--- src/rtl/iq_sample_packer.sv ---
// ---------------------------------------------------------------------------
// iq_sample_packer
//
// Requantises complex IQ samples from 16-bit components to BITS bits each
// and packs SPW = OUT_WIDTH/(2*BITS) samples per output word. The first
// sample of a word lands in the most significant lane. i_tlast flushes a
// partial word with zero padding.
//
// Requantisation modes:
//   ROUND = 0 : plain truncation.
//   ROUND = 1 : round half-up with saturation at the maximum positive value.
//
// Ports:
//   clk       in   clock, all logic on the rising edge
//   reset     in   synchronous, active-high reset
//   i_tdata   in   {I[15:0], Q[15:0]}, two's complement
//   i_tlast   in   last sample of the input packet
//   i_tvalid  in   input valid
//   i_tready  out  input ready
//   o_tdata   out  packed output word
//   o_tlast   out  last word of the packet
//   o_tvalid  out  output valid
//   o_tready  in   output ready
//   o_pad     out  number of zero-padded sample lanes in o_tdata
// ---------------------------------------------------------------------------
module iq_sample_packer #(
    parameter int BITS      = 4,
    parameter int OUT_WIDTH = 32,
    parameter int ROUND     = 0
) (
    input  logic                                     clk,
    input  logic                                     reset,
    input  logic [31:0]                              i_tdata,
    input  logic                                     i_tlast,
    input  logic                                     i_tvalid,
    output logic                                     i_tready,
    output logic [OUT_WIDTH-1:0]                     o_tdata,
    output logic                                     o_tlast,
    output logic                                     o_tvalid,
    input  logic                                     o_tready,
    output logic [$clog2(OUT_WIDTH/(2*BITS)+1)-1:0]  o_pad
);

    localparam int SW    = 2 * BITS;
    localparam int SPW   = OUT_WIDTH / SW;
    localparam int PADW  = $clog2(SPW + 1);
    localparam int LANEW = (SPW > 1) ? $clog2(SPW) : 1;

    localparam logic [LANEW-1:0] LAST_LANE = LANEW'(SPW - 1);

    // Bit just below the kept field; only meaningful when BITS < 16.
    localparam int RBIT = (BITS < 16) ? (15 - BITS) : 0;

    // Largest positive BITS-wide two's complement value (0 then all ones).
    localparam logic [BITS-1:0] MAXPOS = BITS'((32'd1 << (BITS - 1)) - 32'd1);

    // Refuse to elaborate a configuration where samples do not tile the word.
    generate
        if ((BITS < 1) || (BITS > 16) || ((OUT_WIDTH % (2 * BITS)) != 0)) begin : g_bad_cfg
            $error("iq_sample_packer: BITS must be 1..16 and OUT_WIDTH a multiple of 2*BITS");
        end
    endgenerate

    // Keep the top BITS bits; optionally add the next bit down as a rounding
    // increment, except at the positive maximum where adding would wrap.
    // Negative values can never wrap because the increment moves them
    // toward zero.
    function automatic logic [BITS-1:0] requant(input logic [15:0] c);
        logic [BITS-1:0] t;
        t = c[15 -: BITS];
        if ((ROUND != 0) && (BITS < 16) && c[RBIT] && (t != MAXPOS))
            t = t + BITS'(1);
        return t;
    endfunction

    logic [LANEW-1:0]     r_lane;
    logic [OUT_WIDTH-1:0] r_acc;
    logic [OUT_WIDTH-1:0] r_tdata;
    logic                 r_tlast;
    logic                 r_tvalid;
    logic [PADW-1:0]      r_pad;

    logic [SW-1:0]        w_sample;
    logic [OUT_WIDTH-1:0] w_merged;
    logic                 w_completing;
    logic                 w_ready;
    logic                 w_accept;
    logic                 w_unused;

    // Bits of i_tdata below the rounding position never influence the result.
    assign w_unused = &{1'b0, i_tdata};

    // Build the requantised sample and drop it into the current lane of the
    // accumulator. Unfilled lanes of r_acc are always zero, so OR-ing is
    // enough and the lanes below the current one stay zero on a flush.
    always_comb begin
        w_sample = {requant(i_tdata[31:16]), requant(i_tdata[15:0])};
        w_merged = r_acc | (OUT_WIDTH'(w_sample) << (SW * (SPW - 1 - int'(r_lane))));
    end

    // A beat that would load the output register can only go when that
    // register is free or being drained this cycle. Beats that merely fill
    // the accumulator are never stalled. i_tvalid is deliberately absent.
    assign w_completing = (r_lane == LAST_LANE) || i_tlast;
    assign w_ready      = !w_completing || !r_tvalid || o_tready;
    assign w_accept     = i_tvalid && w_ready;

    // Lane counter, accumulator and output holding register. A completing
    // beat accepted in the same cycle the held word drains simply reloads
    // the register, keeping o_tvalid high for full throughput. Reset throws
    // away both the partial accumulation and any word still held.
    always_ff @(posedge clk) begin
        if (reset) begin
            r_lane   <= '0;
            r_acc    <= '0;
            r_tdata  <= '0;
            r_tlast  <= 1'b0;
            r_tvalid <= 1'b0;
            r_pad    <= '0;
        end else begin
            if (r_tvalid && o_tready)
                r_tvalid <= 1'b0;

            if (w_accept) begin
                if (w_completing) begin
                    r_tdata  <= w_merged;
                    r_tlast  <= i_tlast;
                    r_pad    <= PADW'(SPW - 1 - int'(r_lane));
                    r_tvalid <= 1'b1;
                    r_acc    <= '0;
                    r_lane   <= '0;
                end else begin
                    r_acc    <= w_merged;
                    r_lane   <= r_lane + LANEW'(1);
                end
            end
        end
    end

    assign i_tready = w_ready;
    assign o_tdata  = r_tdata;
    assign o_tlast  = r_tlast;
    assign o_tvalid = r_tvalid;
    assign o_pad    = r_pad;

endmodule
--- config.mk ---
export PLATFORM = ihp-sg13g2
export DESIGN_NAME = iq_sample_packer
export DESIGN_NICKNAME = d
export VERILOG_FILES = /design/src/rtl/iq_sample_packer.sv
export SDC_FILE = /design/constraint.sdc
export NUM_CORES = 1
export LEC_CHECK = 0
export ABC_AREA = 1
export ABC_CLOCK_PERIOD_IN_PS = 2700
export BUFFER_PORTS_ARGS = -buffer_cell sg13g2_buf_2
export CAP_MARGIN = 20
export CORE_ASPECT_RATIO = 0.7
export CORE_MARGIN = 20
export CORE_UTILIZATION = 52
export DETAILED_ROUTE_END_ITERATION = 8
export PLACE_DENSITY = 0.82
export SLEW_MARGIN = 20
export SYNTH_ARGS = -nofsm -noshare
export SYNTH_HDL_FRONTEND = slang
export SYNTH_SLANG_ARGS = --single-unit
--- constraint.sdc ---
create_clock -name clk -period 2.7 [get_ports clk]
set_clock_uncertainty 0.1 [all_clocks]
set_input_delay 0.405 -clock clk [delete_from_list [all_inputs] [get_ports clk]]
set_output_delay 0.405 -clock clk [all_outputs]
set_load 0.05 [all_outputs]
==> reports/qor.yml <==
outcome:
  status: "finished, violations left"
  failed_checks: "fanout limit"
detailed_routing:
  via_count: 2788
  drc: 0
  top_layer: "Metal4"
  dr_wl_metal3_um: 4750
  drt-total-wl_um: 11200
  dr.first_iter.drc_count: 187
  wl_per_cell_um: 20.5
  wl_metal4_um: 194
  dr.pass1.iters: 4
  drtAntennaViolNets: 0
  post_drt_via_cell_ratio: 5.11
  wl_metal2_um: 6230
worst_setup_path:
  path_class: "reg -> out"
  rr_startpoint: "r_lane[0]"
  worstPathMaxFanout: 8
  critPathLaunch: "r_lane[0]"
  critPathRequiredTime_ns: 2.19
  critPathLaunchType: "register"
  end_kind: "primary output"
  arrival_ns: 1.17
finish:
  final_layout_size_suffix_gt1_frac: 0.152
  area_growth_pct: 22.1
  finalNetCount: 575
  stdcell_area_um2: 7520
  stdcell_count: 546
  layout_common_cells: "dfrbpq_1 (70), tiehi (70), inv_1 (53), nor2_1 (51), buf_2 (51)"
  n_antenna_cell: 0
place:
  placedInstanceArea_um2: 7070
  portBuffers: 49
  dp.cells: 519
  place_congestion: 0.506
  place_ws_ns: 1.01
  dp_hpwl_um: 8740
cts:
  cts_tree: "built"
  cts_buffers: 17
  clk_latency_ns: 0.33
  postCtsSetupBuffers: 0
  cts-hold-fix-buffers: 0
  clockRootBuffer: "buf_4"
  cts.sinks: 70
  cts-resized-gates: 0
  h-tree-depth: 4
  clk_pin_slew_ns: 0.03
  clock_path_buffers: 2
sta:
  finalSetupViolations: 0
  tns_ns: 0
  period_minus_slack_ns: 1.68
  relSlewSlack: 0.890
  hold_viol: 0
  period_share: 0.621
  maxSlewViolCount: 0
  drv_fanout: 1
  rsz0062_at_grt: "false"
  fmax_mhz: 597
  fin_hold_ws_ns: 0.122
  worst_pin_slew_ns: 0.276
  fin_ws_ns: 1.02
pwr:
  p_leak_uw: 0.261
  powerDensity_nw_per_um2: 326
  irDropWorstVdd_v: 0.00449
global_routing:
  grt_pass1_wl_um: 17600
  grt_overflow: 0
  grt_start_max_net_pins: 17
  antenna_found_initial: 0
  first_global_vias: 2866
  grt_use_total: 0.0691
synthesis:
  ys_ff_latch: 70
  avgSynthCellArea_um2: 15.5
  synthDistinctLibCells: 19
  ys_seq_area_frac: 0.557
  synthCells: 396
  yosys_warnings: 1
  synth_area_um2: 6150
floorplanning:
  die_x_um: 170
  boundaryPins: 75
  well_tap_count: 0
  die_h_um: 131
  core_area_um2: 11300
  start_util: 0.546
  dieArea_um2: 22300
  rows: 23
min_path:
  min_path_type: "in -> reg"
  hp-start: "reset"
run:
  maxCapViolCount: 0
==> logic make-up after synthesis <==
kind of cell,share of synthesized area
other,0.00236
AO/OA/AOI/OAI,0.0501
buffers and inverters,0.0823
AND/OR/NAND/NOR,0.308
flip-flops,0.557
==> final timing paths <==
| check | slack, ns | endpoint | cells past startpoint |
|---|---|---|---|
| setup / recovery | 1.02 | i_tready | 4 |
| hold / removal | 0.12 | o_tvalid | 2 |
| setup reg to reg | 1.19 | o_tdata[25] | 7 |
| hold reg to reg | 0.20 | r_acc[10] | 2 |
==> where the power goes <==
part / switching (µW) / total, µW / internal, µW
registers: 15.2 / 1480 / 1460
logic: 161 / 229 / 68.4
clock network: 290 / 747 / 457
total: 466 / 2450 / 1990
==> through the flow <==
| step | util | total power [µW] |
|---|---|---|
| 3_5_place_dp | 0.627 | 1720 |
| 5_1_grt | 0.667 | 2540 |
| 2_1_floorplan | - | 1660 |
| 6_report | 0.667 | 2450 |
| 3_3_place_gp | 0.627 | 1710 |
| 4_1_cts | 0.667 | 2470 |
==> worst max-delay path, stage by stage (launching register included) <==
cell,delay (ns)
dfrbpq_1,0.26
nand2_2,0.09
nand2_1,0.05
nand2_1,0.23
buf_2,0.21
==> area by class of cell <==
| type | count | area [µm²] |
|---|---|---|
| Clock buffer | 17 | 392 |
| Multi-Input combinational cell | 253 | 2200 |
| Clock inverter | 10 | 54.4 |
| Tie cell | 71 | 515 |
| Sequential cell | 70 | 3430 |
| Timing Repair Buffer | 81 | 680 |
| Inverter | 44 | 241 |
| Fill cell | 610 | 3750 |
==> cells in the mapped netlist <==
cell type	n	area share
tiehi	1	0.0012
buf_4	2	0.0047
nor2_2	1	0.0018
buf_1	11	0.013
dfrbpq_1	70	0.56
buf_8	2	0.0077
tielo	1	0.0012
nand2_2	3	0.0053
nor3_1	38	0.056
a21oi_1	34	0.050
nand3_1	38	0.056
nor3_2	10	0.027
inv_2	1	0.0012
nor2b_1	1	0.0015
nor2_1	51	0.060
inv_1	43	0.038
nand2b_1	33	0.049
nand2_1	44	0.052
buf_2	12	0.018
==> state kept, by name, summed over array words and instances (netlist names) <==
signal	count
o_tlast	1
r_acc	32
r_lane	2
o_tdata	32
o_tvalid	1
o_pad	2
==> metal layers <==
layer   GRT usage  up-vias
Metal5          0        -
Metal3      0.108       53
Metal4   0.000611        0
Metal1          -     1537
Metal2      0.175     1198
Note: power is estimated with default switching activity, not from simulation.
